`config.mk`:
```
export PLATFORM = ihp-sg13g2
export DESIGN_NAME = bit_population_generator
export DESIGN_NICKNAME = d
export VERILOG_FILES = /design/src/rtl/bit_population_pkg.sv /design/src/rtl/bit_population_generator_lfsr.sv /design/src/rtl/bit_population_generator.sv
export SDC_FILE = /design/constraint.sdc
export NUM_CORES = 1
export LEC_CHECK = 0
export ABC_AREA = 1
export ABC_CLOCK_PERIOD_IN_PS = 1100
export CORE_MARGIN = 24
export CORE_UTILIZATION = 55
export CTS_BUF_LIST = sg13g2_buf_16
export CTS_CLUSTER_DIAMETER = 150
export CTS_CLUSTER_SIZE = 4
export DETAILED_ROUTE_END_ITERATION = 6
export DONT_BUFFER_PORTS = 1
export PLACE_DENSITY = 0.81
export REMOVE_ABC_BUFFERS = 1
export SYNTH_ARGS = -nofsm -noshare
export SYNTH_HDL_FRONTEND = slang
export SYNTH_SLANG_ARGS = --single-unit
```
`constraint.sdc`:
```
create_clock -name clk_i -period 1.1 [get_ports clk_i]
set_input_delay 0.22 -clock clk_i [delete_from_list [all_inputs] [get_ports clk_i]]
set_output_delay 0.22 -clock clk_i [all_outputs]
set_load 0.05 [all_outputs]
```
`src/rtl/bit_population_pkg.sv`:
```
// Shared types and constants for the bit population generator.
// Holds the FSM state encoding, the count-port width helper and the
// 16-bit Galois LFSR constants and step function.
package bit_population_pkg;

    typedef enum logic [1:0] {
        IDLE = 2'd0,
        FILL = 2'd1,
        DONE = 2'd2
    } state_t;

    localparam int          LFSR_W    = 16;
    // Right-shifting Galois form of x^16 + x^14 + x^13 + x^11 + 1
    localparam logic [15:0] LFSR_TAPS = 16'hB400;

    // Width of a port that carries a population count of 0..width
    function automatic int cnt_w(input int width);
        return $clog2(width) + 1;
    endfunction

    // One Galois step: shift right, fold taps in when the bit leaving is 1
    function automatic logic [LFSR_W-1:0] lfsr_step(input logic [LFSR_W-1:0] cur);
        logic [LFSR_W-1:0] nxt;
        if (cur[0]) begin
            nxt = (cur >> 1) ^ LFSR_TAPS;
        end else begin
            nxt = cur >> 1;
        end
        return nxt;
    endfunction

endpackage

```
`src/rtl/bit_population_generator_lfsr.sv`:
```
// Free-running 16-bit Galois LFSR used to scatter bit positions.
// A zero seed would lock the register, so it is replaced by 16'h0001.
module bpg_lfsr
    import bit_population_pkg::*;
#(
    parameter logic [15:0] SEED = 16'hACE1
) (
    input  logic              clk_i,
    input  logic              arst_n_i,
    output logic [LFSR_W-1:0] lfsr_o
);

    localparam logic [LFSR_W-1:0] SEED_EFF = (SEED == 16'h0000) ? 16'h0001 : SEED;

    logic [LFSR_W-1:0] lfsr_r;

    // Advance every cycle regardless of what the generator FSM is doing
    always_ff @(posedge clk_i or negedge arst_n_i) begin
        if (!arst_n_i) begin
            lfsr_r <= SEED_EFF;
        end else begin
            lfsr_r <= lfsr_step(lfsr_r);
        end
    end

    assign lfsr_o = lfsr_r;

endmodule

```
`src/rtl/bit_population_generator.sv`:
```
// Bit population generator: accepts a count N and emits one WIDTH-bit word
// with exactly N bits set, one bit per FILL cycle. Positions walk from an
// LFSR-chosen start with an odd LFSR-chosen stride, which never repeats a
// position within WIDTH steps because WIDTH is a power of two.
// Optional build macro BIT_POP_GEN_THERMO_EN: start at bit 0 with stride 1,
// giving a thermometer code with identical timing.
module bit_population_generator
    import bit_population_pkg::*;
#(
    parameter int          WIDTH = 8,
    parameter logic [15:0] SEED  = 16'hACE1
) (
    input  logic                      clk_i,
    input  logic                      arst_n_i,
    input  logic [cnt_w(WIDTH)-1:0]   cnt_i,
    input  logic                      cnt_val_i,
    output logic                      cnt_rdy_o,
    output logic [WIDTH-1:0]          data_o,
    output logic                      data_val_o,
    input  logic                      data_rdy_i
);

    localparam int             L       = (WIDTH > 1) ? $clog2(WIDTH) : 1;
    localparam int             CW      = cnt_w(WIDTH);
    localparam logic [CW-1:0]  WIDTH_C = CW'(WIDTH);

    if ((WIDTH < 2) || ((WIDTH & (WIDTH - 1)) != 0) || (2 * L > LFSR_W)) begin : g_bad_width
        $error("bit_population_generator: WIDTH must be a power of two between 2 and 256");
    end

    logic [LFSR_W-1:0] lfsr_s;
    logic [CW-1:0]     n_sat_s;
    logic [L-1:0]      ptr_init_s;
    logic [L-1:0]      stride_init_s;
    logic [WIDTH-1:0]  bit_mask_s;

    state_t            state_r;
    logic [WIDTH-1:0]  word_r;
    logic [L-1:0]      ptr_r;
    logic [L-1:0]      stride_r;
    logic [CW-1:0]     rem_r;
    logic [WIDTH-1:0]  data_r;
    logic              data_val_r;
    logic              cnt_rdy_r;

    bpg_lfsr #(
        .SEED (SEED)
    ) u_lfsr (
        .clk_i    (clk_i),
        .arst_n_i (arst_n_i),
        .lfsr_o   (lfsr_s)
    );

    // Saturate the request, pick start/stride, and decode the current bit
    always_comb begin
        if (cnt_i > WIDTH_C) begin
            n_sat_s = WIDTH_C;
        end else begin
            n_sat_s = cnt_i;
        end
`ifdef BIT_POP_GEN_THERMO_EN
        ptr_init_s    = '0;
        stride_init_s = L'(1'b1);
`else
        ptr_init_s    = lfsr_s[L-1:0];
        // Forcing bit 0 keeps the stride odd, hence coprime with WIDTH
        stride_init_s = lfsr_s[2*L-1:L] | L'(1'b1);
`endif
        bit_mask_s = WIDTH'(1'b1) << ptr_r;
    end

    // Keep LFSR bits that do not steer placement from tripping unused checks
    logic unused_lfsr_s;
    assign unused_lfsr_s = ^lfsr_s;

    // Generator FSM with registered handshake and data outputs
    always_ff @(posedge clk_i or negedge arst_n_i) begin
        if (!arst_n_i) begin
            state_r    <= IDLE;
            word_r     <= '0;
            ptr_r      <= '0;
            stride_r   <= L'(1'b1);
            rem_r      <= '0;
            data_r     <= '0;
            data_val_r <= 1'b0;
            cnt_rdy_r  <= 1'b1;
        end else begin
            case (state_r)
                IDLE: begin
                    if (cnt_val_i && cnt_rdy_r) begin
                        word_r    <= '0;
                        ptr_r     <= ptr_init_s;
                        stride_r  <= stride_init_s;
                        rem_r     <= n_sat_s;
                        cnt_rdy_r <= 1'b0;
                        if (n_sat_s == '0) begin
                            // Empty word goes straight out next cycle
                            state_r    <= DONE;
                            data_r     <= '0;
                            data_val_r <= 1'b1;
                        end else begin
                            state_r <= FILL;
                        end
                    end else begin
                        state_r <= IDLE;
                    end
                end
                FILL: begin
                    word_r <= word_r | bit_mask_s;
                    ptr_r  <= ptr_r + stride_r;
                    rem_r  <= rem_r - CW'(1'b1);
                    if (rem_r == CW'(1'b1)) begin
                        // Publish the finished word as DONE is entered
                        state_r    <= DONE;
                        data_r     <= word_r | bit_mask_s;
                        data_val_r <= 1'b1;
                    end else begin
                        state_r <= FILL;
                    end
                end
                DONE: begin
                    if (data_rdy_i) begin
                        state_r    <= IDLE;
                        data_val_r <= 1'b0;
                        cnt_rdy_r  <= 1'b1;
                    end else begin
                        state_r <= DONE;
                    end
                end
                default: begin
                    state_r    <= IDLE;
                    data_val_r <= 1'b0;
                    cnt_rdy_r  <= 1'b1;
                end
            endcase
        end
    end

    assign cnt_rdy_o  = cnt_rdy_r;
    assign data_o     = data_r;
    assign data_val_o = data_val_r;

endmodule

```
==> metrics.yaml, run 1 <==
power_and_ir_drop:
  p_comb_share_pct: 22.4
  power_frac_clock_pct: 27.0
  p_switching_uw: 1743
  powerDensity_nw_per_um2: 1581
  cellLeakagePower_uw: 0.1595
  power_uw: 6269
  peakVddDrop_uv: 8959
  p_int_uw: 4526
  netSwitchingFraction_pct: 27.80
  seqPwrFrac_pct: 50.6
run_status:
  status: "finished, final reports clean"
finish:
  multiInputGateArea_um2: 1085
  instances_no_fill: 216
  diodes: 0
  layout_common_cells: "45 x dfrbpq_1, 35 x inv_1, 31 x nand2_1"
  final_core_util_pct: 65.45
  drive_above_1_share_pct: 7.407
  fillers: 276
  final_common_cell: "dfrbpq_1"
  final_nets: 223
  seq_area_um2: 2205
  synthToLayoutAreaGrowth_pct: 11.93
clock_tree:
  cts_buffers: 9
  cts-root-buf: "buf_16"
  cts_tree: "built"
  cts_sinks: 45
  clk_pin_slew_ns: 0.02
  clk_latency_ns: 0.16
  cts_buffer_depth: 2
  htree_levels: 3
floorplan:
  ios: 18
  start_util_pct: 58.47
  die_width_um: 128.3
  nWellTaps: 0
  die_h_um: 128.3
  rows: 20
  coreArea_um2: 6060
  dieArea_um2: 16450
yosys:
  netlist_instances: 202
  ys_seq_area_share_pct: 62.21
  netlist_area_um2: 3544
  yosys_warnings: 1
  avgSynthCellArea_um2: 17.54
  ys_ff_latch: 45
  yosysUniqueCellTypes: 22
timing:
  fmax_ghz: 0.9760
  fin_crit_ns: 1.025
  fin_crit_sh_pct: 93.15
  rsz0062_at_grt: "true"
  maxSlewViolCount: 0
  drv_fanout: 0
  setup_tns_ns: 0
  setup_viol: 0
  finalHoldViolations: 0
  slew_headroom_pct: 88.87
  tightest_slew_ns: 0.2792
  clock_skew_ns: 0.002296
  layout_setup_ws_ns: 0.07537
critical_path:
  crit_buf_inv: 3
  r2r_end: "data_o[5]$_DFFE_PN0P_"
  crit_path_start_kind: "flop"
  cp-end-kind: "flop"
  worst-r2r-cell-count: 7
  r2r_start: "state_r[0]$_DFF_PN0_"
  required_ns: 1.14
  worstSetupPathType: "flop to flop"
  r2r_slack_ns: 0.08
  cpMaxStageDelayCell: "dfrbpq_1"
  cp_max_fo: 8
  critical_path.max_stage_delay_ns: 0.23
  cp-startpoint: "state_r[0]$_DFF_PN0_"
  path_cells: "inv_1 -> nor2_2 -> inv_4 -> buf_8 -> a21oi_1 -> nand3_1 -> nand2_1"
  cp.arrival_ns: 1.07
  cpLargestDelayFamily: "simple AND/OR/NAND/NOR gates"
global_routing:
  grt_pass1_vias: 1395
  grt_overflow: 0
  grt_pass1_wl_um: 8438
  grt_start_max_net_pins: 46
  antenna_found_initial: 0
  grt_usage_pct: 4.593
drt:
  drtIter0Drc: 95
  ant_nets: 0
  vias_per_cell: 6.120
  drt_wl_total_um: 5030
  drc: 0
  drt-wirelength-per-cell_um: 23.29
  num_vias: 1322
  firstDrtPassIters: 4
min_path:
  hold_class: "input port to async pin"
placed_design:
  preCtsSetupSlack_ns: 0.07227
  dp_hpwl_um: 3586
  io_buffers: 0
  place_congestion: 0.4569
  place_inst: 204
flow_run:
  drv_cap: 0
-- kinds of logic after synthesis --
family	Yosys count	share of synthesized area (%)
and+or+nand+nor	75	17.31
DFF	45	62.21
AOI/OAI and AO/OA	38	10.65
buffers and inverters	38	7.271
xor gates and xnor gates	5	2.048
muxes	1	0.5120
-- synthesized netlist by cell type (all sizes together) --
cell	count	share of area (%)
a21o	8	2.9
a21oi	12	3.1
a22oi	2	0.61
and2	1	0.26
buf	5	2.2
dfrbpq	45	62
inv	33	5.1
mux2	1	0.51
nand2	32	6.6
nand2b	1	0.26
nand3	24	6.1
nor2	13	3.0
nor2b	2	0.61
nor3	2	0.51
o21ai	16	4.1
xnor2	3	1.2
xor2	2	0.82
-- stage by stage --
| stage | hold slack (ns) | cell area [µm²] |
|---|---|---|
| final | 0.1649 | 3966 |
| after global routing | 0.1702 | 3966 |
| after CTS | 0.1835 | 3959 |
| after detailed placement | 0.1842 | 3534 |
| after global placement | 0.1843 | 3534 |
| after floorplan | 0.1836 | 3467 |
-- worst reg2reg max path: cells and delay by family, from the launching register on --
kind	cells	stage delay (ns)
AOI/OAI and AO/OA	1	0.12
buffers and inverters	3	0.26
DFF	1	0.23
and+or+nand+nor	3	0.29
-- power groups by stage --
stage	combinational, µW	sequential (µW)	clock [µW]
global route	1590	3220	1760
detailed placement	1360	3190	0
global placement	1310	3180	0
floorplan	1010	3120	0
CTS	1380	3180	1700
finish	1410	3170	1690
-- layer usage --
metal | routed length, µm | vias to the layer above | GRT usage, %
Metal4 | 154 | 2 | 0.2865
Metal3 | 2197 | 23 | 6.830
Metal5 | 21 | - | 0
Metal1 | - | 714 | -
Metal2 | 2657 | 583 | 11.89
-- how the worst max path moves through the flow --
stage	to	slack [ns]	depth (start not counted)
finish	data_o[5]$_DFFE_PN0P_	0.08	7
global route	data_o[5]$_DFFE_PN0P_	-0.02	7
CTS	data_o[5]$_DFFE_PN0P_	0.06	7
detailed placement	data_o[5]$_DFFE_PN0P_	0.07	7
global placement	word_r[1]$_DFFE_PN0P_	0.09	4
floorplan	data_o[0]$_DFFE_PN0P_	0.03	6
-- repair_timing --
item,4_1_cts,5_1_grt
resized for setup,0,2
setup endpoints to repair,0,5
hold buffers,0,0
setup buffers,0,0
-- flip-flops by register name, indices dropped and copies added (netlist names) --
name / count
cnt_rdy_o: 1
state_r: 2
stride_r: 2
data_o: 8
u_lfsr.lfsr_o: 16
data_val_o: 1
ptr_r: 3
word_r: 8
rem_r: 4
-- area by class of cell --
cell class | instances | share of cell area (%)
clock buffers | 9 | 10.29
clock inverters | 3 | 0.4117
inverters | 33 | 4.666
multi-input cells | 119 | 27.36
flip-flops and latches | 45 | 55.58
repair buffers | 7 | 1.693
Note: power is estimated with default switching activity, not from simulation.
==> inputs of run 2 (changes only) <==
Settings changed: MAX_ROUTING_LAYER from default to Metal4.
==> metrics.yaml, run 2 (synthesis gave the netlist of run 1 again) <==
run_status:
  status: "finished, final reports clean"
timing:
  layout_setup_ws_ns: 0.07427  # -0.001103 ns
  whs_ns: 0.1650  # +0.00009400 ns
  fin_crit_ns: 1.026  # +0.001103 ns
  fmax_ghz: 0.9749  # -0.11%
  rsz0062_at_grt: "true"
  fin_crit_sh_pct: 93.25  # +0.10 points
  drv_fanout: 0  # unchanged
  finalHoldViolations: 0  # unchanged
  tightest_slew_ns: 0.2806  # +0.001411 ns
  clock_skew_ns: 0.001542  # -0.0007537 ns
  setup_viol: 0  # unchanged
  maxSlewViolCount: 0  # unchanged
  slew_headroom_pct: 88.81  # about the same
critical_path:
  critical_path.max_stage_delay_ns: 0.23  # about the same
  cp.arrival_ns: 1.07  # about the same
  crit_cells: 7  # unchanged
  worst-r2r-cell-count: 7  # unchanged
  worstSetupPathType: "flop to flop"
  path_cells: "inv_1 -> nor2_2 -> inv_4 -> buf_8 -> a21oi_1 -> nand3_1 -> nand2_1"
  cp_max_fo: 8  # unchanged
  crit_buf_inv: 3  # unchanged
  r2r_slack_ns: 0.07  # about the same
  cpMaxStageDelayCell: "dfrbpq_1"
  crit_path_start_kind: "flop"
  required_ns: 1.14  # about the same
  cpLargestDelayFamily: "simple AND/OR/NAND/NOR gates"
  cp-end-kind: "flop"
placed_design:
  dp_hpwl_um: 3586  # unchanged
  place_congestion: 0.5582  # +22%
  preCtsSetupSlack_ns: 0.07227  # unchanged
  io_buffers: 0  # unchanged
  post_dp_cell_area_um2: 3534  # unchanged
power_and_ir_drop:
  power_uw: 6268  # about the same
  peakVddDrop_uv: 8925  # -0.38%
  cellLeakagePower_uw: 0.1595  # unchanged
  powerDensity_nw_per_um2: 1580  # about the same
min_path:
  hold_class: "input port to async pin"
finish:
  final_common_cell: "dfrbpq_1"
  largest_reg_flops: 16  # unchanged
  synthToLayoutAreaGrowth_pct: 11.93  # unchanged
  layout_common_cells: "45 x dfrbpq_1, 35 x inv_1, 31 x nand2_1"
  diodes: 0  # unchanged
  final_nets: 223  # unchanged
  drive_above_1_share_pct: 7.407  # unchanged
  final_cell_area_um2: 3966  # unchanged
global_routing:
  grt_overflow: 0  # unchanged
  grt_start_max_net_pins: 46  # unchanged
  antenna_found_initial: 0  # unchanged
  grt_usage_pct: 6.355  # +1.8 points
  grt_pass1_wl_um: 8438  # unchanged
  grt_pass1_vias: 1412  # +1.2%
clock_tree:
  cts_setup_buffers: 0  # unchanged
  cts_buffer_depth: 2  # unchanged
  clk_pin_slew_ns: 0.02  # about the same
  cts_sinks: 45  # unchanged
  ctsResizeCount: 0  # unchanged
  cts_buffers: 9  # unchanged
  htree_levels: 3  # unchanged
  clk_latency_ns: 0.16  # about the same
  cts_tree: "built"
  cts_hold_buf: 0  # unchanged
  cts-root-buf: "buf_16"
drt:
  vias_per_cell: 6.120  # unchanged
  ant_nets: 0  # unchanged
  drt_wl_total_um: 5019  # -0.22%
  firstDrtPassIters: 4  # unchanged
  drt-wirelength-per-cell_um: 23.24  # -0.22%
  drtIter0Drc: 99  # +4.2%
  num_vias: 1322  # unchanged
  drc: 0  # unchanged
flow_run:
  drv_cap: 0  # unchanged
floorplan:
  rows: 20  # unchanged
  coreArea_um2: 6060  # unchanged
  dieArea_um2: 16450  # unchanged
  die_width_um: 128.3  # unchanged
  ios: 18  # unchanged
  start_util_pct: 58.47  # unchanged
  die_h_um: 128.3  # unchanged
  nWellTaps: 0  # unchanged
run 2: final timing paths:
check | from | end
max | state_r[0]$_DFF_PN0_ | data_o[5]$_DFFE_PN0P_
min | arst_n_i | u_lfsr.lfsr_o[8]$_DFF_PN0_
max reg2reg | state_r[0]$_DFF_PN0_ | data_o[5]$_DFFE_PN0P_
min reg2reg | u_lfsr.lfsr_o[3]$_DFF_PN0_ | u_lfsr.lfsr_o[2]$_DFF_PN0_
max in group asynchronous | arst_n_i | data_o[6]$_DFFE_PN0P_
min in group clk_i | u_lfsr.lfsr_o[3]$_DFF_PN0_ | u_lfsr.lfsr_o[2]$_DFF_PN0_
run 2: layer usage:
metal / wire length, µm / vias up / global-route usage, %
Metal3: 2229 / 22 / 6.830
Metal1: - / 715 / -
Metal4: 163 / 0 / 0.2865
Metal5: 0 / - / -
Metal2: 2626 / 585 / 11.81
run 2: worst register-to-register path: stages, from the launching register on:
cell and delay [ns]:
dfrbpq_1 0.23, inv_1 0.08, nor2_2 0.14, inv_4 0.08, buf_8 0.10, a21oi_1 0.12
nand3_1 0.11, nand2_1 0.04
run 2: power breakdown:
| part | total, µW | switching, µW | internal, µW |
|---|---|---|---|
| clock | 1690 | 496 | 1200 |
| sequential | 3170 | 373 | 2800 |
| combinational | 1410 | 872 | 534 |
run 2: final cells by class:
cell class,count,area (µm²)
Clock buffer,9,408.2
Clock inverter,3,16.33
Fill cell,276,2094
Inverter,33,185.1
Multi-Input combinational cell,119,1085
Sequential cell,45,2205
Timing Repair Buffer,7,67.13
run 2: metrics by stage:
| step | TNS, ns | cells | util (%) |
|---|---|---|---|
| after floorplan | 0 | 197 | - |
| after global placement | 0 | 204 | 58.32 |
| after detailed placement | 0 | 204 | 58.32 |
| after CTS | 0 | 216 | 65.33 |
| after global routing | -0.01344 | 216 | 65.45 |
| final | 0 | 216 | 65.45 |
==> inputs of run 3 (changes only) <==
Settings changed: MAX_ROUTING_LAYER Metal4 to default, PLACE_DENSITY 0.81 to 0.75.
==> metrics.yaml, run 3 (synthesis gave the netlist of run 1 again) <==
finish:
  synthToLayoutAreaGrowth_pct: 12.65
  layout_common_cells: "45 x dfrbpq_1, 35 x inv_1, 32 x nand2_1"
  final_common_cell: "dfrbpq_1"
  drive_above_1_share_pct: 8.145  # +0.74 points
  diodes: 0  # unchanged
  largest_reg_flops: 16  # unchanged
  instances_no_fill: 221  # +2.3%
  fillers: 292  # +5.8%
  final_core_util_pct: 65.87  # +0.42 points
  final_nets: 228  # +2.2%
timing:
  whs_ns: 0.1628  # -0.002279 ns
  rsz0062_at_grt: "false"
  drv_fanout: 0  # unchanged
  setup_viol: 0  # unchanged
  slew_headroom_pct: 90.09  # +1.3 points
  maxSlewViolCount: 0  # unchanged
  clock_skew_ns: 0.002335  # +0.0007932 ns
  tightest_slew_ns: 0.2485  # -0.03203 ns
  fin_crit_sh_pct: 92.11  # -1.1 points
  fmax_ghz: 0.9869  # +1.2%
  finalHoldViolations: 0  # unchanged
  setup_tns_ns: 0  # unchanged
  fin_crit_ns: 1.013  # -0.01248 ns
critical_path:
  cp.arrival_ns: 1.05  # -0.02 ns
  worst-r2r-cell-count: 8  # +1
  crit_buf_inv: 3  # unchanged
  cp-end-kind: "flop"
  crit_path_start_kind: "flop"
  cpMaxStageDelayCell: "dfrbpq_1"
  r2r_start: "state_r[0]$_DFF_PN0_"
  required_ns: 1.14  # about the same
  cp_max_fo: 7  # -1
  r2r_end: "rem_r[1]$_DFFE_PN0P_"
  cpLargestDelayFamily: "buffers and inverters"
  critPathMostFrequentCell: "o21ai_1"
  worstSetupPathType: "flop to flop"
  critical_path.max_stage_delay_ns: 0.22  # about the same
  path_cells: "inv_1 -> nor2_2 -> inv_2 -> buf_2 -> nor2_1 -> o21ai_1 -> nand3_1 -> o21ai_1"
  r2r_slack_ns: 0.09  # about the same
clock_tree:
  clk_latency_ns: 0.16  # about the same
  cts_hold_buf: 0  # unchanged
  cts_sinks: 45  # unchanged
  cts_tree: "built"
  cts_buffers: 9  # unchanged
  cts_buffer_depth: 2  # unchanged
  cts-root-buf: "buf_16"
  clk_pin_slew_ns: 0.02  # about the same
  htree_levels: 3  # unchanged
power_and_ir_drop:
  peakVddDrop_uv: 8738  # -2.1%
  powerDensity_nw_per_um2: 1577  # -0.21%
  cellLeakagePower_uw: 0.1569  # -1.6%
drt:
  drtIter0Drc: 56  # -43%
  ant_nets: 0  # unchanged
  drt-wirelength-per-cell_um: 22.99  # -1.1%
  drc: 0  # unchanged
  drt_wl_total_um: 5081  # +1.2%
  num_vias: 1380  # +4.4%
  firstDrtPassIters: 4  # unchanged
  vias_per_cell: 6.244  # +2.0%
placed_design:
  io_buffers: 0  # unchanged
  place_congestion: 0.4491  # -20%
  dp_hpwl_um: 3645  # +1.6%
  place_inst: 208  # +2.0%
floorplan:
  coreArea_um2: 6060  # unchanged
  rows: 20  # unchanged
  die_width_um: 128.3  # unchanged
  ios: 18  # unchanged
  die_h_um: 128.3  # unchanged
  start_util_pct: 58.47  # unchanged
  nWellTaps: 0  # unchanged
  dieArea_um2: 16450  # unchanged
run_status:
  status: "finished, final reports clean"
global_routing:
  grt_overflow: 0  # unchanged
  antenna_found_initial: 0  # unchanged
  grt_start_max_net_pins: 46  # unchanged
  grt_usage_pct: 4.618  # -1.7 points
  grt_pass1_wl_um: 8294  # -1.7%
  grt_pass1_vias: 1391  # -1.5%
min_path:
  hold_class: "input port to async pin"
flow_run:
  drv_cap: 0  # unchanged
## run 3: cell types whose count changed in the layout (fill, tap and decap cells not counted)
| cell | delta |
|---|---|
| buf_4 | +1 |
| inv_4 | -1 |
| inv_2 | +1 |
| buf_1 | +2 |
| buf_2 | +3 |
| nand2_2 | -1 |
| nand2_1 | +1 |
| buf_8 | -1 |
## run 3: how the worst max path moves through the flow
stage,from,end,slack [ns],cells past startpoint
4_1_cts,state_r[0]$_DFF_PN0_,data_o[0]$_DFFE_PN0P_,0.06,7
6_report,state_r[0]$_DFF_PN0_,rem_r[1]$_DFFE_PN0P_,0.09,8
3_3_place_gp,cnt_val_i,word_r[0]$_DFFE_PN0P_,0.12,5
2_1_floorplan,cnt_val_i,data_o[0]$_DFFE_PN0P_,0.03,6
3_5_place_dp,cnt_val_i,data_o[5]$_DFFE_PN0P_,0.06,7
5_1_grt,state_r[0]$_DFF_PN0_,data_o[5]$_DFFE_PN0P_,0.0004,7
## run 3: repair_timing
item                       in CTS  in global routing
setup endpoints to repair       0                  8
setup buffers                   0                  1
resized for setup               0                  1
## run 3: metal layers
layer   vias to the layer above  GRT usage [%]  wire (µm)
Metal5                        -              0          0
Metal4                        0              0        150
Metal3                       46          6.720       2133
Metal2                      607          12.44       2797
Metal1                      727              -          -
## run 3: stage by stage
stage	setup WS [ns]	total power (µW)	area (µm²)
6_report	0.08675	6294	3992
4_1_cts	0.05998	6299	3983
3_5_place_dp	0.06439	4596	3558
5_1_grt	0.0004448	6601	3992
2_1_floorplan	0.03112	4130	3467
3_3_place_gp	0.1211	4522	3558
## run 3: final cells by class
type	count	area, µm²	share of cell area, %
multi-input cells	119	1081	27.09
flip-flops and latches	45	2205	55.23
inverters	33	181.4	4.545
repair buffers	12	99.79	2.500
clock inverters	3	16.33	0.4091
clock buffers	9	408.2	10.23
## run 3: power breakdown
part	switching [µW]	internal, µW
sequential	374	2800
combinational	881	560
clock	487	1200
total	1740	4550
